Note: the PDK is modified. The flow below ran on ASAP7 with modified .lib files, in which the cells' delays, pin capacitances and power were randomly rescaled. The results are therefore not those of the original ASAP7. The other PDK files (.lef, .gds, wire RC) are unchanged.

File: src/rtl/debug_pkg.sv
// Shared debug-stream helpers: ASCII constants, the line-framing FSM encoding and a
// round-robin priority select reused by the debug arbiters.
package debug_pkg;

   localparam int MAX_CH = 16;

   localparam logic [7:0] CHAR_COLON = 8'h3A;
   localparam logic [7:0] CHAR_CR    = 8'h0D;
   localparam logic [7:0] CHAR_LF    = 8'h0A;
   localparam logic [7:0] CHAR_ZERO  = 8'h30;
   localparam logic [7:0] CHAR_A     = 8'h41;

   typedef enum logic [2:0] {IDLE, TAG, COLON, DIGITS, CR, LF} state_t;

   // First set bit strictly after ptr, wrapping within n channels; 0 when none is set.
   function automatic logic [3:0] rr_select(input logic [MAX_CH-1:0] req,
                                            input logic [3:0]        ptr,
                                            input int unsigned       n);
      logic [3:0] g;
      logic       found;
      logic [3:0] idx;
      g     = '0;
      found = 1'b0;
      for (int unsigned i = 1; i <= MAX_CH; i++) begin
         idx = 4'((32'(ptr) + i) % n);
         if (i <= n && !found && req[idx]) begin
            g     = idx;
            found = 1'b1;
         end
      end
      return g;
   endfunction

endpackage

File: src/rtl/ascii_hex_generator.sv
// Serialises a captured value into ASCII hex digits, most significant nibble first,
// advancing one digit per next_digit pulse.
module ascii_hex_generator
   import debug_pkg::*;
#(
   parameter int NumDigits = 4
) (
   input  logic                   clk,
   input  logic                   reset,
   input  logic                   convert,
   input  logic [4*NumDigits-1:0] value,
   input  logic                   next_digit,
   output logic [7:0]             ascii_digit,
   output logic                   digit_valid
);

   logic [4*NumDigits-1:0] shift_reg;
   logic [7:0]             remaining;
   logic [3:0]             nibble;

   always_ff @(posedge clk or posedge reset) begin
      if (reset) begin
         remaining <= '0;
      end else if (convert) begin
         remaining <= 8'(NumDigits);
      end else if (next_digit && remaining != 8'd0) begin
         remaining <= remaining - 8'd1;
      end
   end

   always_ff @(posedge clk) begin
      if (convert) begin
         shift_reg <= value;
      end else if (next_digit) begin
         shift_reg <= shift_reg << 4;
      end
   end

   assign nibble      = shift_reg[4*NumDigits-1 -: 4];
   assign digit_valid = (remaining != 8'd0);

   always_comb begin
      if (nibble < 4'd10) begin
         ascii_digit = CHAR_ZERO + {4'b0, nibble};
      end else begin
         ascii_digit = CHAR_A + ({4'b0, nibble} - 8'd10);
      end
   end

endmodule

File: src/rtl/hex_report_scheduler.sv
// Round-robin arbiter that shares one hex generator between requesters and frames
// each captured value as "<tag>:<hex digits>\r\n" on a valid/ready byte stream.
module hex_report_scheduler
   import debug_pkg::*;
#(
   parameter int NumChannels = 4,
   parameter int NumDigits   = 4
) (
   input  logic                               clk,
   input  logic                               reset,
   input  logic [NumChannels-1:0]             req,
   input  logic [NumChannels*4*NumDigits-1:0] value,
   output logic [NumChannels-1:0]             ack,
   output logic                               busy,
   output logic [7:0]                         tx_data,
   output logic                               tx_valid,
   input  logic                               tx_ready
);

   localparam int VW = 4 * NumDigits;

   state_t            state, state_nxt;
   logic [3:0]        ptr;
   logic [3:0]        grant;
   logic [7:0]        tag;
   logic [7:0]        dcnt;
   logic [MAX_CH-1:0] req_pad;
   logic              grant_now;
   logic              hs;
   logic              convert;
   logic              next_digit;
   logic [VW-1:0]     sel_value;
   logic [7:0]        ascii_digit;
   logic              digit_valid;

   assign req_pad   = MAX_CH'(req);
   assign grant     = rr_select(req_pad, ptr, NumChannels);
   assign grant_now = (state == IDLE) && (|req) && !reset;
   assign hs        = tx_valid && tx_ready;

   always_ff @(posedge clk or posedge reset) begin
      if (reset) begin
         state <= IDLE;
      end else begin
         state <= state_nxt;
      end
   end

   always_comb begin
      state_nxt = state;
      unique case (state)
         IDLE:    if (grant_now) state_nxt = TAG;
         TAG:     if (hs) state_nxt = COLON;
         COLON:   if (hs) state_nxt = DIGITS;
         DIGITS:  if (hs && dcnt == 8'd0) state_nxt = CR;
         CR:      if (hs) state_nxt = LF;
         LF:      if (hs) state_nxt = IDLE;
         default: state_nxt = IDLE;
      endcase
   end

   always_comb begin
      tx_valid   = (state != IDLE);
      busy       = (state != IDLE);
      convert    = grant_now;
      next_digit = (state == DIGITS) && hs;
      tx_data    = 8'h00;
      unique case (state)
         TAG:     tx_data = tag;
         COLON:   tx_data = CHAR_COLON;
         DIGITS:  tx_data = ascii_digit;
         CR:      tx_data = CHAR_CR;
         LF:      tx_data = CHAR_LF;
         default: tx_data = 8'h00;
      endcase
      ack       = '0;
      sel_value = '0;
      for (int c = 0; c < NumChannels; c++) begin
         ack[c] = grant_now && (grant == 4'(c));
         if (grant == 4'(c)) sel_value = value[c*VW +: VW];
      end
   end

   // Pointer and digit counter move only at grant and on digit handshakes.
   always_ff @(posedge clk or posedge reset) begin
      if (reset) begin
         ptr  <= 4'(NumChannels - 1);
         dcnt <= '0;
      end else if (grant_now) begin
         ptr  <= grant;
         dcnt <= 8'(NumDigits - 1);
      end else if (next_digit && dcnt != 8'd0) begin
         dcnt <= dcnt - 8'd1;
      end
   end

   always_ff @(posedge clk) begin
      if (grant_now) tag <= CHAR_ZERO + 8'(grant);
   end

   ascii_hex_generator #(.NumDigits(NumDigits)) hex_gen_0 (
      .clk         (clk),
      .reset       (reset),
      .convert     (convert),
      .value       (sel_value),
      .next_digit  (next_digit),
      .ascii_digit (ascii_digit),
      .digit_valid (digit_valid)
   );

   digits_valid_a: assert property (@(posedge clk) disable iff (reset)
      (state == DIGITS) |-> digit_valid);

endmodule

File: config.mk
export PLATFORM = asap7
export DESIGN_NAME = hex_report_scheduler
export DESIGN_NICKNAME = d
export VERILOG_FILES = /design/src/rtl/debug_pkg.sv /design/src/rtl/ascii_hex_generator.sv /design/src/rtl/hex_report_scheduler.sv
export SDC_FILE = /design/constraint.sdc
export NUM_CORES = 1
export LEC_CHECK = 0
export ABC_AREA = 1
export BUFFER_PORTS_ARGS = -buffer_cell BUFx2_ASAP7_75t_R
export CAP_MARGIN = 30
export CORE_UTILIZATION = 35
export CORNER = WC
export CTS_CLUSTER_SIZE = 14
export DETAILED_ROUTE_END_ITERATION = 6
export GPL_ROUTABILITY_DRIVEN = 0
export PLACE_DENSITY = 0.67
export SLEW_MARGIN = 0
export SYNTH_ARGS = -nofsm -noshare
export SYNTH_HDL_FRONTEND = slang
export SYNTH_SLANG_ARGS = --single-unit
export WC_NLDM_LIB_FILES = /design/modified/asap7sc7p5t_AO_RVT_SS_nldm_211120.lib /design/modified/asap7sc7p5t_INVBUF_RVT_SS_nldm_220122.lib /design/modified/asap7sc7p5t_OA_RVT_SS_nldm_211120.lib /design/modified/asap7sc7p5t_SIMPLE_RVT_SS_nldm_211120.lib /design/modified/asap7sc7p5t_SEQ_RVT_SS_nldm_220123.lib
File: constraint.sdc
# times in ps, capacitances in fF
create_clock -name clk -period 480 [get_ports clk]
set_input_delay 72 -clock clk [delete_from_list [all_inputs] [get_ports clk]]
set_output_delay 72 -clock clk [all_outputs]
set_load 2 [all_outputs]
File: asap7_excerpts/config.mk
# Some lines of asap7/config.mk
# The design's config.mk overrides what is set with ?=.
export DONT_USE_CELLS          = *x1p*_ASAP7* *xp*_ASAP7*
export DONT_USE_CELLS          += SDF* ICG*
export MIN_ROUTING_LAYER       ?= M2
export MIN_CLK_ROUTING_LAYER   ?= M4
export MAX_ROUTING_LAYER       ?= M7
File: asap7_excerpts/tech.lef
# Some lines of asap7/lef/asap7_tech_1x_201209.lef
LAYER M1
  TYPE ROUTING ;
  DIRECTION VERTICAL ;
  PITCH 0.036 ;
  WIDTH 0.018 ;
END M1
LAYER M2
  TYPE ROUTING ;
  DIRECTION HORIZONTAL ;
  WIDTH 0.018 ;
  PITCH 0.045 0.036 ;
END M2
LAYER M3
  TYPE ROUTING ;
  DIRECTION VERTICAL ;
  PITCH 0.036 ;
  WIDTH 0.018 ;
END M3
LAYER M4
  TYPE ROUTING ;
  DIRECTION HORIZONTAL ;
  PITCH 0.048 ;
  WIDTH 0.024 ;
END M4
LAYER M5
  TYPE ROUTING ;
  DIRECTION VERTICAL ;
  PITCH 0.048 ;
  WIDTH 0.024 ;
END M5
LAYER M6
  TYPE ROUTING ;
  DIRECTION HORIZONTAL ;
  PITCH 0.064 ;
  WIDTH 0.032 ;
END M6
LAYER M7
  TYPE ROUTING ;
  DIRECTION VERTICAL ;
  PITCH 0.064 ;
  WIDTH 0.032 ;
  TYPE ROUTING ;
  DIRECTION VERTICAL ;
END M7
# Some lines of asap7/lef/asap7sc7p5t_28_R_1x_220121a.lef
SITE asap7sc7p5t
  CLASS CORE ;
  SIZE 0.054 BY 0.270 ;
END asap7sc7p5t
File: asap7_excerpts/setRC.tcl
# Some lines of asap7/setRC.tcl
# Resistance in kohm and capacitance in fF, per um of wire. Final timing uses extracted values instead.
set_layer_rc -layer M2 -resistance 4.62311E-02 -capacitance 1.84542E-01
set_layer_rc -layer M3 -resistance 3.63251E-02 -capacitance 1.53955E-01
set_layer_rc -layer M4 -resistance 2.03083E-02 -capacitance 1.89434E-01
set_layer_rc -layer M5 -resistance 1.93005E-02 -capacitance 1.71593E-01
set_layer_rc -layer M6 -resistance 1.18619E-02 -capacitance 1.76146E-01
set_layer_rc -layer M7 -resistance 1.25311E-02 -capacitance 1.47030E-01
set_wire_rc -signal -resistance 3.23151E-02 -capacitance 1.73323E-01
set_wire_rc -clock -resistance 5.13971E-02 -capacitance 1.44549E-01
File: asap7_excerpts/modified/cells.lib
/* Modified .lib (not the original ASAP7 values) */
/* An excerpt, not the whole library; the values are the modified ones that the flow read. It holds,
   for a selection of cell families, the type with the most instances after synthesis of the first
   run. It also covers part of the worst setup path after synthesis of the first run. Delay tables
   are given for some arcs of that path, cut to the rows and columns near its slews and loads. The
   other tables are samples, cut to their first index points. Units and nominal conditions, the same
   in each file, are given once. Everything else is left out. */
/* /design/modified/asap7sc7p5t_AO_RVT_SS_nldm_211120.lib (modified) */
library (asap7sc7p5t_AO_RVT_SS_nldm_211120) {
  delay_model : table_lookup;
  capacitive_load_unit (1,ff);
  leakage_power_unit : "1pW";
  time_unit : "1ps";
  voltage_unit : "1V";
  nom_voltage : 0.63;
  lu_table_template (delay_template_7x7_x1) {
    variable_1 : input_net_transition;
    variable_2 : total_output_net_capacitance;
  }
  cell (AO21x1_ASAP7_75t_R) {
    area : 0.08748;
    leakage_power () {
      value : 893.519;
    }
    pin (Y) {
      direction : output;
      function : "(A1 * A2) + (B)";
    }
    pin (A1) {
      direction : input;
      capacitance : 0.529941;
    }
    pin (A2) {
      direction : input;
      capacitance : 0.5441;
    }
    pin (B) {
      direction : input;
      capacitance : 0.545015;
    }
  }
  cell (AOI21x1_ASAP7_75t_R) {
    area : 0.11664;
    pin (Y) {
      direction : output;
      function : "(!A1 * !B) + (!A2 * !B)";
      timing () {
        related_pin : "A2";
        timing_sense : negative_unate;
        timing_type : combinational;
        cell_rise (delay_template_7x7_x1) {
          index_1 ("20, 40");
          index_2 ("0.72, 1.44, 2.88");
          values ( \
            "15.9988, 19.9273, 27.779", \
            "19.4158, 23.9676, 32.0608" \
          );
        }
      }
    }
    pin (A1) {
      direction : input;
      capacitance : 1.06033;
    }
    pin (A2) {
      direction : input;
      capacitance : 0.911913;
    }
    pin (B) {
      direction : input;
      capacitance : 1.09834;
    }
  }
}
/* /design/modified/asap7sc7p5t_INVBUF_RVT_SS_nldm_220122.lib (modified) */
library (asap7sc7p5t_INVBUF_RVT_SS_nldm_211120) {
  lu_table_template (delay_template_7x7_x1) {
    variable_1 : input_net_transition;
    variable_2 : total_output_net_capacitance;
  }
  cell (BUFx2_ASAP7_75t_R) {
    area : 0.0729;
    leakage_power () {
      value : 1395.57;
    }
    pin (Y) {
      direction : output;
      function : "A";
    }
    pin (A) {
      direction : input;
      capacitance : 0.51663;
    }
  }
  cell (BUFx6f_ASAP7_75t_R) {
    area : 0.1458;
    pin (Y) {
      direction : output;
      function : "A";
      timing () {
        related_pin : "A";
        timing_sense : positive_unate;
        timing_type : combinational;
        cell_fall (delay_template_7x7_x1) {
          index_1 ("20, 40");
          index_2 ("2.88, 5.76, 11.52, 23.04");
          values ( \
            "31.689, 35.4118, 41.6219, 52.6166", \
            "39.2577, 43.0058, 49.1834, 60.1389" \
          );
        }
      }
    }
    pin (A) {
      direction : input;
      capacitance : 1.14162;
    }
  }
  cell (INVx1_ASAP7_75t_R) {
    area : 0.04374;
    leakage_power () {
      value : 325.293;
    }
    pin (Y) {
      direction : output;
      function : "!A";
    }
    pin (A) {
      direction : input;
      capacitance : 0.630855;
    }
  }
  cell (INVx8_ASAP7_75t_R) {
    area : 0.1458;
    pin (Y) {
      direction : output;
      function : "!A";
      timing () {
        related_pin : "A";
        timing_sense : negative_unate;
        timing_type : combinational;
        cell_rise (delay_template_7x7_x1) {
          index_1 ("10, 20, 40");
          index_2 ("5.76, 11.52");
          values ( \
            "7.20339, 10.2972", \
            "9.44288, 12.6459", \
            "12.4439, 16.8538" \
          );
        }
      }
    }
    pin (A) {
      direction : input;
      capacitance : 4.65854;
    }
  }
}
/* /design/modified/asap7sc7p5t_OA_RVT_SS_nldm_211120.lib (modified) */
library (asap7sc7p5t_OA_RVT_SS_nldm_211120) {
  lu_table_template (delay_template_7x7_x1) {
    variable_1 : input_net_transition;
    variable_2 : total_output_net_capacitance;
  }
  power_lut_template (power_template_7x7_x1) {
    variable_1 : input_transition_time;
    variable_2 : total_output_net_capacitance;
  }
  cell (OAI21x1_ASAP7_75t_R) {
    area : 0.11664;
    leakage_power () {
      value : 878.237;
    }
    pin (Y) {
      direction : output;
      function : "(!A1 * !A2) + (!B)";
      timing () {
        related_pin : "A1";
        timing_sense : negative_unate;
        timing_type : combinational;
        cell_rise (delay_template_7x7_x1) {
          index_1 ("5, 10, 20");
          index_2 ("0.72, 1.44");
          values ( \
            "16.1699, 21.1735", \
            "17.6795, 22.6593", \
            "20.9168, 25.9091" \
          );
        }
      }
      internal_power () {
        related_pin : "B";
        when : "(!A1 * A2)";
        rise_power (power_template_7x7_x1) {
          index_1 ("5, 10");
          index_2 ("0.72, 1.44, 2.88");
          values ( \
            "0.450341, 0.455976, 0.46092", \
            "0.442337, 0.447959, 0.455931" \
          );
        }
      }
    }
    pin (A1) {
      direction : input;
      capacitance : 0.822592;
    }
    pin (A2) {
      direction : input;
      capacitance : 0.699494;
    }
    pin (B) {
      direction : input;
      capacitance : 0.934048;
    }
  }
}
/* /design/modified/asap7sc7p5t_SIMPLE_RVT_SS_nldm_211120.lib (modified) */
library (asap7sc7p5t_SIMPLE_RVT_SS_nldm_211120) {
  lu_table_template (delay_template_7x7_x1) {
    variable_1 : input_net_transition;
    variable_2 : total_output_net_capacitance;
  }
  power_lut_template (power_template_7x7_x1) {
    variable_1 : input_transition_time;
    variable_2 : total_output_net_capacitance;
  }
  cell (AND4x1_ASAP7_75t_R) {
    area : 0.10206;
    leakage_power () {
      value : 1162.06;
    }
    pin (Y) {
      direction : output;
      function : "(A * B * C * D)";
      timing () {
        related_pin : "A";
        timing_sense : positive_unate;
        timing_type : combinational;
        cell_rise (delay_template_7x7_x1) {
          index_1 ("5, 10, 20");
          index_2 ("0.72, 1.44, 2.88");
          values ( \
            "44.6683, 52.0948, 64.6974", \
            "45.8522, 53.2522, 65.7608", \
            "48.5276, 55.9342, 68.4601" \
          );
        }
      }
    }
    pin (A) {
      direction : input;
      capacitance : 0.459041;
    }
    pin (B) {
      direction : input;
      capacitance : 0.424081;
    }
    pin (C) {
      direction : input;
      capacitance : 0.421066;
    }
    pin (D) {
      direction : input;
      capacitance : 0.436979;
    }
  }
  cell (NAND2x2_ASAP7_75t_R) {
    area : 0.1458;
    pin (Y) {
      direction : output;
      function : "(!A) + (!B)";
      timing () {
        related_pin : "B";
        timing_sense : negative_unate;
        timing_type : combinational;
        cell_fall (delay_template_7x7_x1) {
          index_1 ("10, 20, 40");
          index_2 ("1.44, 2.88, 5.76");
          values ( \
            "8.19443, 10.6636, 15.4636", \
            "10.3848, 13.124, 17.9261", \
            "13.3436, 17.1462, 23.0576" \
          );
        }
      }
    }
    pin (A) {
      direction : input;
      capacitance : 1.48671;
    }
    pin (B) {
      direction : input;
      capacitance : 1.58609;
    }
  }
  cell (NAND3x1_ASAP7_75t_R) {
    area : 0.16038;
    leakage_power () {
      value : 842.779;
    }
    pin (Y) {
      direction : output;
      function : "(!A) + (!B) + (!C)";
      internal_power () {
        related_pin : "C";
        rise_power (power_template_7x7_x1) {
          index_1 ("5, 10, 20");
          index_2 ("0.72, 1.44");
          values ( \
            "0.409373, 0.409759", \
            "0.405696, 0.406018", \
            "0.397793, 0.399965" \
          );
        }
      }
    }
    pin (A) {
      direction : input;
      capacitance : 1.0004;
    }
    pin (B) {
      direction : input;
      capacitance : 0.972021;
    }
    pin (C) {
      direction : input;
      capacitance : 0.929002;
    }
  }
  cell (NOR2x1_ASAP7_75t_R) {
    area : 0.08748;
    leakage_power () {
      value : 1027.92;
    }
    pin (Y) {
      direction : output;
      function : "(!A * !B)";
    }
    pin (A) {
      direction : input;
      capacitance : 0.930803;
    }
    pin (B) {
      direction : input;
      capacitance : 0.946097;
    }
  }
  cell (NOR2x2_ASAP7_75t_R) {
    area : 0.1458;
    pin (Y) {
      direction : output;
      function : "(!A * !B)";
      timing () {
        related_pin : "B";
        timing_sense : negative_unate;
        timing_type : combinational;
        cell_fall (delay_template_7x7_x1) {
          index_1 ("20, 40");
          index_2 ("2.88, 5.76, 11.52");
          values ( \
            "14.7625, 20.1826, 30.964", \
            "19.7528, 25.9154, 36.6205" \
          );
        }
      }
    }
    pin (A) {
      direction : input;
      capacitance : 1.79203;
    }
    pin (B) {
      direction : input;
      capacitance : 1.90795;
    }
  }
  cell (OR3x1_ASAP7_75t_R) {
    area : 0.08748;
    leakage_power () {
      value : 1021.48;
    }
    pin (Y) {
      direction : output;
      function : "(A) + (B) + (C)";
      timing () {
        related_pin : "A";
        timing_sense : positive_unate;
        timing_type : combinational;
        cell_rise (delay_template_7x7_x1) {
          index_1 ("5, 10, 20");
          index_2 ("0.72, 1.44");
          values ( \
            "23.871, 29.9183", \
            "26.035, 32.1122", \
            "30.3507, 36.3956" \
          );
        }
      }
    }
    pin (A) {
      direction : input;
      capacitance : 0.439343;
    }
    pin (B) {
      direction : input;
      capacitance : 0.408722;
    }
    pin (C) {
      direction : input;
      capacitance : 0.409139;
    }
  }
  cell (TIEHIx1_ASAP7_75t_R) {
    area : 0.04374;
    leakage_power () {
      value : 0.665827;
    }
    pin (H) {
      direction : output;
      function : "1";
    }
  }
  cell (XOR2x2_ASAP7_75t_R) {
    area : 0.16038;
    leakage_power () {
      value : 2402.82;
    }
    pin (Y) {
      direction : output;
      function : "(A * !B) + (!A * B)";
      timing () {
        related_pin : "A";
        timing_sense : positive_unate;
        timing_type : combinational;
        when : "!B";
        cell_rise (delay_template_7x7_x1) {
          index_1 ("5, 10, 20");
          index_2 ("1.44, 2.88, 5.76");
          values ( \
            "25.5933, 30.3238, 38.4745", \
            "26.7218, 31.4422, 39.5871", \
            "28.6659, 33.3861, 41.5179" \
          );
        }
      }
    }
    pin (A) {
      direction : input;
      capacitance : 0.8642;
    }
    pin (B) {
      direction : input;
      capacitance : 0.919179;
    }
  }
}
/* /design/modified/asap7sc7p5t_SEQ_RVT_SS_nldm_220123.lib (modified) */
library (asap7sc7p5t_SEQ_RVT_SS_nldm_220123) {
  lu_table_template (delay_template_7x7) {
    variable_1 : input_net_transition;
    variable_2 : total_output_net_capacitance;
  }
  power_lut_template (passive_power_template_7x1) {
    variable_1 : input_transition_time;
  }
  cell (DFFASRHQNx1_ASAP7_75t_R) {
    area : 0.37908;
    pin (QN) {
      direction : output;
      function : "IQN";
      timing () {
        related_pin : "CLK";
        timing_sense : non_unate;
        timing_type : rising_edge;
        cell_fall (delay_template_7x7) {
          index_1 ("5, 10, 20");
          index_2 ("1.44, 2.88, 5.76");
          values ( \
            "67.2738, 77.9205, 93.333", \
            "68.6637, 79.3125, 94.7145", \
            "71.4223, 82.0748, 97.4835" \
          );
        }
      }
    }
    pin (CLK) {
      direction : input;
      capacitance : 0.4904;
    }
    pin (D) {
      direction : input;
      capacitance : 0.596426;
    }
    pin (RESETN) {
      direction : input;
      capacitance : 0.795548;
    }
    pin (SETN) {
      direction : input;
      capacitance : 1.15984;
    }
    ff (IQN,IQNN) {
      clear : "!SETN";
      clocked_on : "CLK";
      next_state : "!D";
      preset : "!RESETN";
    }
  }
  cell (DFFHQNx1_ASAP7_75t_R) {
    area : 0.2916;
    leakage_power () {
      value : 1825.98;
    }
    pin (QN) {
      direction : output;
      function : "IQN";
    }
    pin (CLK) {
      direction : input;
      capacitance : 0.504701;
      internal_power () {
        when : "(!D * !QN)";
        fall_power (passive_power_template_7x1) {
          index_1 ("5, 10");
          values ( \
            "0.428737, 0.426739" \
          );
        }
      }
    }
    pin (D) {
      direction : input;
      capacitance : 0.59294;
    }
    ff (IQN,IQNN) {
      clocked_on : "CLK";
      next_state : "!D";
    }
  }
}
(results with the modified .lib)
## The excerpt's cells in the synthesized netlist of the first run

Instances and area:

| library cell | number | area (µm²) |
|---|---|---|
| NAND3x1 | 61 | 9.783 |
| INVx1 | 60 | 2.624 |
| OAI21x1 | 41 | 4.782 |
| NAND2x2 | 30 | 4.374 |
| AO21x1 | 25 | 2.187 |
| DFFHQNx1 | 18 | 5.249 |
| NOR2x1 | 16 | 1.400 |
| DFFASRHQNx1 | 13 | 4.928 |
| BUFx2 | 11 | 0.802 |
| OR3x1 | 7 | 0.612 |
| AOI21x1 | 5 | 0.583 |
| BUFx6f | 3 | 0.437 |
| NOR2x2 | 3 | 0.437 |
| XOR2x2 | 2 | 0.321 |
| AND4x1 | 2 | 0.204 |
| INVx8 | 1 | 0.146 |
| TIEHIx1 | 1 | 0.044 |
| other types (18) | 83 | 8.354 |
| total | 382 | 47.268 |

## Slew, load and delay along the worst setup path after synthesis of the first run

No wires, ideal clock.

- Kind: flip-flop to output port
- Clock arrival at the launching flip-flop: 0.0 ps

Arc by arc:

| library cell | arc | edges | slew at the input (ps) | fanout | output load (fF) | arc delay (ps) |
|---|---|---|---|---|---|---|
| DFFASRHQNx1 | CLK->QN | rise->fall | 0.0 | 1 | 2.22 | 71.6 |
| BUFx12f | A->Y | fall->fall | 39.8 | 10 | 13.18 | 44.3 |
| INVx8 | A->Y | fall->rise | 21.9 | 6 | 8.16 | 11.1 |
| NAND2x2 | B->Y | rise->fall | 13.4 | 1 | 1.58 | 9.2 |
| NAND2x2 | B->Y | fall->rise | 10.0 | 2 | 3.49 | 15.9 |
| NAND2x2 | B->Y | rise->fall | 26.7 | 3 | 3.31 | 15.2 |
| NAND2x2 | A->Y | fall->rise | 17.7 | 3 | 4.22 | 21.4 |
| NOR2x2 | B->Y | rise->fall | 30.6 | 3 | 3.41 | 18.5 |
| AOI21x1 | A2->Y | fall->rise | 20.7 | 1 | 1.91 | 22.6 |
| NOR2x2 | B->Y | rise->fall | 32.9 | 3 | 3.69 | 19.6 |
| BUFx6f | A->Y | fall->fall | 22.5 | 10 | 10.59 | 41.6 |
| NAND2x2 | B->Y | fall->rise | 27.5 | 5 | 3.74 | 21.0 |
| NOR2x1 | B->Y | rise->fall | 30.6 | 1 | 2.00 | 19.5 |

- Arrival: 331.6 ps
- Required time: 408.0 ps
- Slack: 76.4 ps

(results with the modified .lib)
==> metrics.md, run 1 <==
| Metric | Value |
|---|---|
| Status | finished with violations |
| Failing checks | negative setup slack |
| Cell area after synthesis | 47.3 sq um |
| Final WL | 976 um |
| Vias | 3,444 |
| # fillers | 694 |
| Maximum Capacitance Violations | 0 |
| Root Driver | BUFx4 |
| Largest net degree at the start of global routing | 26 |
| Worst-case clock skew | 5.09 ps |
| DP HPWL | 805 um |
| Clk slew on worst S/H paths | 38 ps |
| Synth top area share | 0.207 |
| Full die area | 186 sq um |
| # IOs | 85 |
| Routed length on M3 | 438 um |
| FP Rows | 42 |
| M2 Wirelength | 390 um |
| Relative slew slack | 0.465 |
| Max reg flops | 16 |
| CTS tree | built |
| Avg Cell Area, Syn | 0.124 sq um |
| Clock latency on the worst-skew pair | 89 ps |
| Worst path arrival time | 420 ps |
| Final Worst Setup Slack | -11.9 ps |
| Initial cell density of the core | 0.361 |
| Number of global-route vias before repair | 3,386 |
| CP required | 408 ps |
| Chip height | 13.6 um |
| Cell with the most instances after synthesis | NAND3x1 |
| Area Growth Syn to Fin | 19.8% |
| Synth warnings | 1 |
| Die width | 13.6 um |
| Worst hold path type | input port to register |
| Max Fanout on Critical Path | 8 |
| Worst Setup End Kind | output pin |
| Tcrit/Tclk final | 1.02 |
| Wirelength per Cell | 1.72 um |
| GRT overflow | 0 |
| CP Launch Type | register |
| Ant. Diodes | 0 |
| First-pass GRT wire length | 1.59 mm |
| Final setup violation count | 4 |
| Worst-case clock buffer depth | 2 |
| RSZ-0062 raised after global routing | yes |
| Final #Nets | 553 |
| Synth area leaders | NAND3x1 21%, DFFHQNx1 11%, NAND2x1 11% |
| Min Tclk post-route | 492 ps |
| Cell taking the most area after synthesis | NAND3x1 |
| Synth async-reset ratio | 0.419 |
| Setup CP Type | register to output pin |
| Register bit count reported by yosys | 31 |
| Max Fclk | 2.03 GHz |
| # H-tree levels | 2 |
| Clk sinks | 31 |
| Util after Layout | 0.432 |
| Seq/Total Area, Yosys | 0.215 |
| Final max-slew violation count | 0 |
| Share of cells above drive strength 1 | 0.331 |
| Core Area | 131 sq um |
| GRT Overall Usage | 0.0666 |
| DR WL M4 | 114 um |
| First-pass iteration count of the detailed router | 2 |
| Least-Margin Pin Slew | 171 ps |
| Hold Fails Final Rpt | 0 |
| Post-Syn Instances | 382 |
| Avg Vias per Cell | 6.07 |
| Port Buffers | 83 |
| CTS Buf Count | 5 |
| DRT antenna net count | 0 |
| Synth Flop Type | DFFHQNx1 |
| Top cells by count, synth | 61 x NAND3x1, 60 x INVx1, 57 x NAND2x1, 41 x OAI21x1, 30 x NAND2x2 |
| Unique masters post-synth | 35 |
| Final routed DRC violation total | 0 |
| Starting DRT DRC Count | 72 |
[per-layer routing]
| metal | track usage | part of all wire |
|---|---|---|
| M5 | 0.0146 | 0.033 |
| M4 | 0.0317 | 0.12 |
| M6 | 0 | 0 |
| M3 | 0.124 | 0.45 |
| M7 | 0 | 0 |
| M2 | 0.155 | 0.40 |
[cell type report]
| cell class | count | area (sq um) | share of cell area |
|---|---|---|---|
| Clock buffer | 6 | 0.612 | 0.0108 |
| Clock inverter | 2 | 0.160 | 0.00283 |
| Inverter | 63 | 2.90 | 0.0512 |
| Multi-Input combinational cell | 265 | 32.0 | 0.565 |
| Sequential cell | 31 | 10.2 | 0.180 |
| Tap cell | 84 | 2.45 | 0.0433 |
| Tie cell | 14 | 0.612 | 0.0108 |
| Timing Repair Buffer | 102 | 7.74 | 0.137 |
[path summary, 6_finish.rpt]
kind,from,to,slack (ps),cells past startpoint
max,ptr[0]$_DFFE_PP1P_,ack[3],-12,12
min,value[6],hex_gen_0.shift_reg[6]$_DFFE_PP_,34,5
max reg2reg,ptr[0]$_DFFE_PP1P_,hex_gen_0.shift_reg[9]$_DFFE_PP_,19,14
max in group asynchronous,reset,ptr[1]$_DFFE_PP1P_,375,3
min in group asynchronous,reset,state[0]$_DFFE_PP0P_,50,3
min reg2reg,dcnt[7]$_DFFE_PP0P_,dcnt[7]$_DFFE_PP0P_,62,1
[cell families after synthesis]
kind of cell | Yosys count | share of synthesized area
compound gates | 79 | 0.182
xor+xnor | 4 | 0.0142
buf+inv | 84 | 0.113
flops | 31 | 0.215
other cells | 2 | 0.00185
simple gates | 182 | 0.474
[critical path: stages (launching register included)]
cell and delay [ps]:
DFFASRHQNx1 73, BUFx6f 45, INVx8 12, NAND2x2 10
NAND2x2 16, NAND2x2 16, NAND2x2 23, NOR2x2 19
AOI21x1 24, NOR2x2 20, NAND2x2 16, NOR2x1 13
BUFx3 37
[stage by stage]
stage	hold WS, ps	setup WS, ps	std cells	TNS [ps]	area (sq um)
global placement	63.0	27.0	550	0	54.8
finish	34.4	-11.9	567	-39.2	56.6
global route	33.8	-30.1	567	-107	56.6
CTS	33.3	-15.3	566	-45.2	56.4
floorplan	60.6	76.4	394	0	47.8
detailed placement	63.7	15.8	550	0	54.8
[timing repair]
action / in CTS / in global routing
hold buffers: 0 / 0
setup endpoints to repair: 5 / 6
pin swaps: 8 / 4
resized for setup: 6 / 3
setup buffers: 8 / 1
endpoints found under the hold margin: 0 / 0
[placed cells by master, fill, tap and decap left out, drive strengths merged]
master	netlist	final
DFFHQN	18	18
TIELO	1	1
BUF	21	108
OR4	1	1
AOI221	1	1
AND2	3	3
NOR2	19	19
NAND3	61	61
TIEHI	1	13
AND4	2	2
AOI22	1	1
OA21	3	3
AOI211	1	1
OAI21	41	41
NAND2	87	87
OR3	7	7
XNOR2	1	1
AO32	1	1
AND3	2	2
INV	63	65
XOR2	3	3
AOI21	5	5
AO21	25	25
DFFASRHQN	13	13
OA211	1	1
Power of run 1 is left out: the tool's default activity adds up to more than one toggle a clock period on the data nets, which glitch-free logic cannot reach.
==> run 2, diff against run 1 <==
--- a/config.mk
+++ b/config.mk
@@ -13,9 +13,11 @@
 export CTS_CLUSTER_SIZE = 14
 export DETAILED_ROUTE_END_ITERATION = 6
 export GPL_ROUTABILITY_DRIVEN = 0
-export PLACE_DENSITY = 0.67
+export PLACE_DENSITY = 0.66
 export SLEW_MARGIN = 0
 export SYNTH_ARGS = -nofsm -noshare
 export SYNTH_HDL_FRONTEND = slang
+export SYNTH_HIERARCHICAL = 1
+export SYNTH_MINIMUM_KEEP_SIZE = 0
 export SYNTH_SLANG_ARGS = --single-unit
 export WC_NLDM_LIB_FILES = /design/modified/asap7sc7p5t_AO_RVT_SS_nldm_211120.lib /design/modified/asap7sc7p5t_INVBUF_RVT_SS_nldm_220122.lib /design/modified/asap7sc7p5t_OA_RVT_SS_nldm_211120.lib /design/modified/asap7sc7p5t_SIMPLE_RVT_SS_nldm_211120.lib /design/modified/asap7sc7p5t_SEQ_RVT_SS_nldm_220123.lib
(results with the modified .lib)
==> metrics.md, run 2 <==
| Metric | Value |
|---|---|
| DRT antenna net count | 0 (unchanged) |
| Setup TNS | -94.9 ps (was -39.2 ps) |
| Starting DRT DRC Count | 67 (was 72) |
| Worst-case clock skew | 6.18 ps (was 5.09 ps) |
| Worst stage delay on the critical path | 74 ps (was 73 ps) |
| Hold Fails Final Rpt | 0 (unchanged) |
| Crit path top cell by count | NAND2x2 (unchanged) |
| Final #Nets | 591 (was 553) |
| Chip height | 13.7 um (was 13.6 um) |
| Final WL | 931 um (was 976 um) |
| Clock latency on the worst-skew pair | 88 ps (was 89 ps) |
| Minimum hold slack | 29.4 ps (was 34.4 ps) |
| Failing checks | negative setup slack (unchanged) |
| CTS tree | built (unchanged) |
| Wirelength per Cell | 1.54 um (was 1.72 um) |
| Clk sinks | 31 (unchanged) |
| Worst-case clock buffer depth | 2 (unchanged) |
| Max Fclk | 1.97 GHz (was 2.03 GHz) |
| Core Area | 136 sq um (was 131 sq um) |
| Port Buffers | 83 (unchanged) |
| Setup CP Type | register to output pin (unchanged) |
| Share of cells above drive strength 1 | 0.304 (was 0.331) |
| Most common cell after layout, fill and taps aside | BUFx2 (unchanged) |
| Vias | 3,585 (was 3,444) |
| # H-tree levels | 2 (unchanged) |
| First-pass GRT wire length | 1.54 mm (was 1.59 mm) |
| Cell area after synthesis | 48.3 sq um (was 47.3 sq um) |
| Full die area | 189 sq um (was 186 sq um) |
| Min Tclk post-route | 507 ps (was 492 ps) |
| Number of global-route vias before repair | 3,449 (was 3,386) |
| CP Launch Type | register (unchanged) |
| CP required | 408 ps (about the same) |
| GRT Overall Usage | 0.0607 (was 0.0666) |
| Worst Setup End Kind | output pin (unchanged) |
| Least-Margin Pin Slew | 119 ps (was 171 ps) |
| Most frequent cells in the layout | 95 x BUFx2, 86 x INVx1, 86 x NAND2x1, 71 x NAND3x1, 23 x NAND2x2 (was 93 x BUFx2, 61 x NAND3x1, 59 x INVx1, 54 x NAND2x1, 41 x OAI21x1) |
| # IOs | 85 (unchanged) |
| Synth warnings | 33 (was 1) |
| Die width | 13.7 um (was 13.6 um) |
| Ant. Diodes | 0 (unchanged) |
| Avg Cell Area, Syn | 0.117 sq um (was 0.124 sq um) |
| WP buf/inv | 3 (unchanged) |
| First-pass iteration count of the detailed router | 3 (was 2) |
| Final max-slew violation count | 0 (unchanged) |
| Tcrit/Tclk final | 1.06 (was 1.02) |
| Relative slew slack | 0.628 (was 0.465) |
| HP Start | tx_ready (was value[6]) |
| Max reg flops | 16 (unchanged) |
| CTS Buf Count | 5 (unchanged) |
| GRT overflow | 0 (unchanged) |
| DP HPWL | 787 um (was 805 um) |
| Final setup violation count | 4 (unchanged) |
| Slowest CP cell | DFFASRHQNx1 (unchanged) |
| RSZ-0062 raised after global routing | yes (unchanged) |
| Status | finished with violations (unchanged) |
| Area Growth Syn to Fin | 23.3% (was 19.8%) |
| Post-Syn Instances | 413 (was 382) |
| Final Worst Setup Slack | -26.9 ps (was -11.9 ps) |
| FP Rows | 43 (was 42) |
| Worst hold path type | input port to register (unchanged) |
| Worst path arrival time | 435 ps (was 420 ps) |
| Reg2reg start | ptr[0]$_DFFE_PP1P_ (unchanged) |
| Final routed DRC violation total | 0 (unchanged) |
| Max Fanout on Critical Path | 8 (unchanged) |
| Clk slew on worst S/H paths | 37 ps (was 38 ps) |
| Avg Vias per Cell | 5.92 (was 6.07) |
| CP delay by family, top | simple AND/OR/NAND/NOR gates (unchanged) |
| Initial cell density of the core | 0.355 (was 0.361) |
| Maximum Capacitance Violations | 0 (unchanged) |
| Largest net degree at the start of global routing | 19 (was 26) |
| Crit path launch | ptr[0]$_DFFE_PP1P_ (unchanged) |
| Cell Chain, Critical Path | BUFx6f -> INVx5 -> NAND2x2 -> NAND2x2 -> NAND2x2 -> NAND2x2 -> NOR2x2 -> AOI21x1 -> NOR2x1 -> AND2x4 -> BUFx6f (was BUFx6f -> INVx8 -> NAND2x2 -> NAND2x2 -> NAND2x2 -> NAND2x2 -> NOR2x2 -> AOI21x1 -> NOR2x2 -> NAND2x2 -> NOR2x1 -> BUFx3) |
| Root Driver | BUFx4 (unchanged) |
[run 2: worst reg2reg max path, stage by stage, from the launching register on]
cell         delay [ps]
DFFASRHQNx1          74
BUFx6f               44
INVx5                16
NAND2x2              12
NAND2x2              18
NOR2x2               19
INVx2                13
NAND2x1              11
NAND2x1              17
AOI21x1              23
BUFx2                48
BUFx6f               46
NAND3x1              29
NAND2x1              11
INVx1                14
NAND2x2              11
NAND2x1              11
INVx1                 9
AO221x1              38
[run 2: routing by layer]
| layer | up-vias | track usage | routed length (um) |
|---|---|---|---|
| M3 | 160 | 0.116 | 436 |
| M4 | 53 | 0.0175 | 64 |
| M5 | 0 | 0.0248 | 52 |
| M7 | - | 0 | 0 |
| M2 | 1884 | 0.138 | 378 |
| M1 | 1488 | - | - |
| M6 | 0 | 0 | 0 |
[run 2: area by class of cell]
class,count,area [sq um]
Multi-Input combinational cell,268,32.1
Timing Repair Buffer,112,9.40
Fill cell,676,76.5
Tie cell,14,0.612
Tap cell,86,2.51
Inverter,88,3.94
Clock buffer,6,0.773
Sequential cell,31,10.2
Clock inverter,1,0.0437
[run 2: worst paths after layout]
| path | cells past startpoint | to | slack, ps |
|---|---|---|---|
| worst max-delay path | 11 | ack[3] | -27 |
| worst min register to register | 1 | dcnt[7]$_DFFE_PP0P_ | 65 |
| worst min-delay path | 3 | dcnt[0]$_DFFE_PP0P_ | 29 |
| min in group asynchronous | 3 | dcnt[2]$_DFFE_PP0P_ | 45 |
| worst max register to register | 18 | hex_gen_0/shift_reg[14]$_DFFE_PP_ | 14 |
| max in group asynchronous | 3 | ptr[1]$_DFFE_PP1P_ | 377 |
[run 2: repair_timing]
item | CTS | global route
hold buffers | 0 | 0
setup buffers | 8 | 5
endpoints found under the setup margin | 4 | 16
gates resized for setup | 18 | 11
pin swaps | 7 | 10
[run 2: through the flow]
stage	utilization	std cells	instance area (sq um)	setup slack, ps
final	0.438	606	59.5	-26.9
after detailed placement	0.417	587	56.7	19.4
after global placement	0.417	587	56.7	29.0
after floorplan	-	424	48.8	33.9
after CTS	0.431	602	58.7	-48.5
after global routing	0.438	606	59.5	-44.2
Power of run 2 is left out for the same reason.
==> run 3, diff against run 2 <==
--- a/config.mk
+++ b/config.mk
@@ -8,12 +8,14 @@
 export ABC_AREA = 1
 export BUFFER_PORTS_ARGS = -buffer_cell BUFx2_ASAP7_75t_R
 export CAP_MARGIN = 30
+export CELL_PAD_IN_SITES_DETAIL_PLACEMENT = 0
+export CELL_PAD_IN_SITES_GLOBAL_PLACEMENT = 1
 export CORE_UTILIZATION = 35
 export CORNER = WC
 export CTS_CLUSTER_SIZE = 14
 export DETAILED_ROUTE_END_ITERATION = 6
 export GPL_ROUTABILITY_DRIVEN = 0
-export PLACE_DENSITY = 0.66
+export PLACE_DENSITY = 0.79
 export SLEW_MARGIN = 0
 export SYNTH_ARGS = -nofsm -noshare
 export SYNTH_HDL_FRONTEND = slang
==> constraint.sdc (replaced) <==
# times in ps, capacitances in fF
create_clock -name clk -period 625 [get_ports clk]
set_input_delay 93.75 -clock clk [delete_from_list [all_inputs] [get_ports clk]]
set_output_delay 93.75 -clock clk [all_outputs]
set_load 2 [all_outputs]
(results with the modified .lib)
==> metrics.md, run 3 (synthesis results as in run 2) <==
| Metric | Value |
|---|---|
| Most frequent cells in the layout | 89 x NAND2x1, 87 x BUFx2, 86 x INVx1, 71 x NAND3x1, 20 x NAND2x2 (was 95 x BUFx2, 86 x INVx1, 86 x NAND2x1, 71 x NAND3x1, 23 x NAND2x2) |
| Worst Setup Slack post-DPL | 95.6 ps (was 19.4 ps) |
| Worst path arrival time | 508 ps (was 435 ps) |
| Clock latency on the worst-skew pair | 88 ps (about the same) |
| First-pass GRT wire length | 1.53 mm (was 1.54 mm) |
| DP HPWL | 758 um (was 787 um) |
| Core Area | 136 sq um (unchanged) |
| Wirelength per Cell | 1.56 um (was 1.54 um) |
| # H-tree levels | 2 (unchanged) |
| GRT Overall Usage | 0.0598 (was 0.0607) |
| Hold Fails Final Rpt | 0 (unchanged) |
| Final setup violation count | 0 (was 4) |
| RSZ-0062 raised after global routing | no (was yes) |
| Max reg flops | 16 (unchanged) |
| Crit path top cell by count | NAND2x1 (was NAND2x2) |
| Clk sinks | 31 (unchanged) |
| Hold buffers post-CTS | 0 (unchanged) |
| DRT antenna net count | 0 (unchanged) |
| Maximum Capacitance Violations | 0 (unchanged) |
| # fillers | 700 (was 676) |
| R2R Path End | hex_gen_0/shift_reg[14]$_DFFE_PP_ (unchanged) |
| Share of cells above drive strength 1 | 0.269 (was 0.304) |
| Number of global-route vias before repair | 3,379 (was 3,449) |
| CP delay by family, top | simple AND/OR/NAND/NOR gates (unchanged) |
| Crit path launch | ptr[0]$_DFFE_PP1P_ (unchanged) |
| Vias | 3,414 (was 3,585) |
| Avg Vias per Cell | 5.84 (was 5.92) |
| Least-Margin Pin Slew | 147 ps (was 119 ps) |
| # IOs | 85 (unchanged) |
| Final #Nets | 570 (was 591) |
| Min Tclk post-route | 602 ps |
| Relative slew slack | 0.541 (was 0.628) |
| Setup CP Type | register to output pin (unchanged) |
| Cell Chain, Critical Path | BUFx6f -> INVx4 -> NAND2x1 -> NAND2x1 -> NAND2x1 -> NAND2x1 -> NAND2x1 -> NAND2x1 -> NAND2x1 -> NAND2x2 -> AND3x2 -> BUFx2 (was BUFx6f -> INVx5 -> NAND2x2 -> NAND2x2 -> NAND2x2 -> NAND2x2 -> NOR2x2 -> AOI21x1 -> NOR2x1 -> AND2x4 -> BUFx6f) |
| Full die area | 189 sq um (unchanged) |
| CTS Buf Count | 5 (unchanged) |
| Port Buffers | 83 (unchanged) |
| Reg2reg start | ptr[0]$_DFFE_PP1P_ (unchanged) |
| Final Worst Setup Slack | 23.4 ps (was -26.9 ps) |
| Worst Setup End Kind | output pin (unchanged) |
| FP Rows | 43 (unchanged) |
| Worst-case clock buffer depth | 2 (unchanged) |
| First-pass iteration count of the detailed router | 4 (was 3) |
| WP buf/inv | 3 (unchanged) |
| Root Driver | BUFx4 (unchanged) |
| Die width | 13.7 um (unchanged) |
| Max Fclk | 1.66 GHz |
| Max Fanout on Critical Path | 20 (was 8) |
| Setup TNS | 0 ps (was -94.9 ps) |
| Initial cell density of the core | 0.355 (unchanged) |
| Starting DRT DRC Count | 76 (was 67) |
| CP required | 531 ps (was 408 ps) |
| Slowest CP cell | AND3x2 (was DFFASRHQNx1) |
| Final WL | 914 um (was 931 um) |
| Status | finished, final reports clean (was finished with violations) |
| Worst-case clock skew | 6.79 ps (was 6.18 ps) |
| R2R Setup Slk | 127 ps (was 14 ps) |
| Worst r2r path cells | 18 (unchanged) |
| Area Growth Syn to Fin | 17.2% (was 23.3%) |
| Tcrit/Tclk final | 0.962 |
| Chip height | 13.7 um (unchanged) |
| Largest net degree at the start of global routing | 33 (was 19) |
| Clk slew on worst S/H paths | 36 ps (was 37 ps) |
| Worst hold path type | input port to async pin (was input port to register) |
| Worst stage delay on the critical path | 77 ps (was 74 ps) |
| GRT overflow | 0 (unchanged) |
| CTS tree | built (unchanged) |
| Final routed DRC violation total | 0 (unchanged) |
| Most common cell after layout, fill and taps aside | NAND2x1 (was BUFx2) |
| Ant. Diodes | 0 (unchanged) |
| CP Launch Type | register (unchanged) |
| Final max-slew violation count | 0 (unchanged) |
run 3: metal layers:
metal | vias up | GRT usage | routed length (um)
M5 | 0 | 0.0265 | 58
M3 | 141 | 0.108 | 410
M2 | 1768 | 0.141 | 380
M4 | 58 | 0.0183 | 64
M1 | 1447 | - | -
M6 | 0 | 0 | 0
M7 | - | 0 | 0
run 3: through the flow:
step / util / hold slack, ps / area, sq um / std cells
after floorplan: - / 60.2 / 48.8 / 424
after global routing: 0.416 / 48.7 / 56.6 / 585
after detailed placement: 0.409 / 64.8 / 55.7 / 576
after CTS: 0.416 / 47.2 / 56.6 / 585
final: 0.416 / 47.3 / 56.6 / 585
after global placement: 0.409 / 63.6 / 55.7 / 576
run 3: worst register-to-register path: stages, from the launching register on:
cell	delay, ps
DFFASRHQNx1	74
BUFx6f	44
INVx4	16
NAND2x1	16
NAND2x1	18
NAND2x1	12
NAND2x1	19
NAND2x1	17
NAND2x1	14
NAND2x1	13
NAND2x2	57
BUFx6f	80
NAND3x1	19
NAND2x1	15
INVx1	12
NAND2x2	14
NAND2x1	9
INVx1	9
AO221x1	22
run 3: worst max path at each step:
stage	to	slack, ps	depth (start not counted)
after detailed placement	ack[1]	96	12
after floorplan	ack[0]	157	10
after global routing	ack[1]	0.1	13
after CTS	ack[1]	22	13
after global placement	ack[1]	102	12
final	ack[0]	23	12
run 3: what timing repair did:
action	in CTS	in global routing
endpoints found under the setup margin	2	0
resized for setup	0	0
setup buffers	2	0
run 3: final cells by class:
| class | count | area (sq um) | area share |
|---|---|---|---|
| multi-input cells | 268 | 31.8 | 0.562 |
| clock buffers | 7 | 0.700 | 0.0124 |
| well taps | 86 | 2.51 | 0.0443 |
| repair buffers | 91 | 6.91 | 0.122 |
| flip-flops and latches | 31 | 10.2 | 0.180 |
| inverters | 88 | 3.91 | 0.0690 |
| tie cells | 14 | 0.612 | 0.0108 |
Power of run 3 is left out for the same reason.
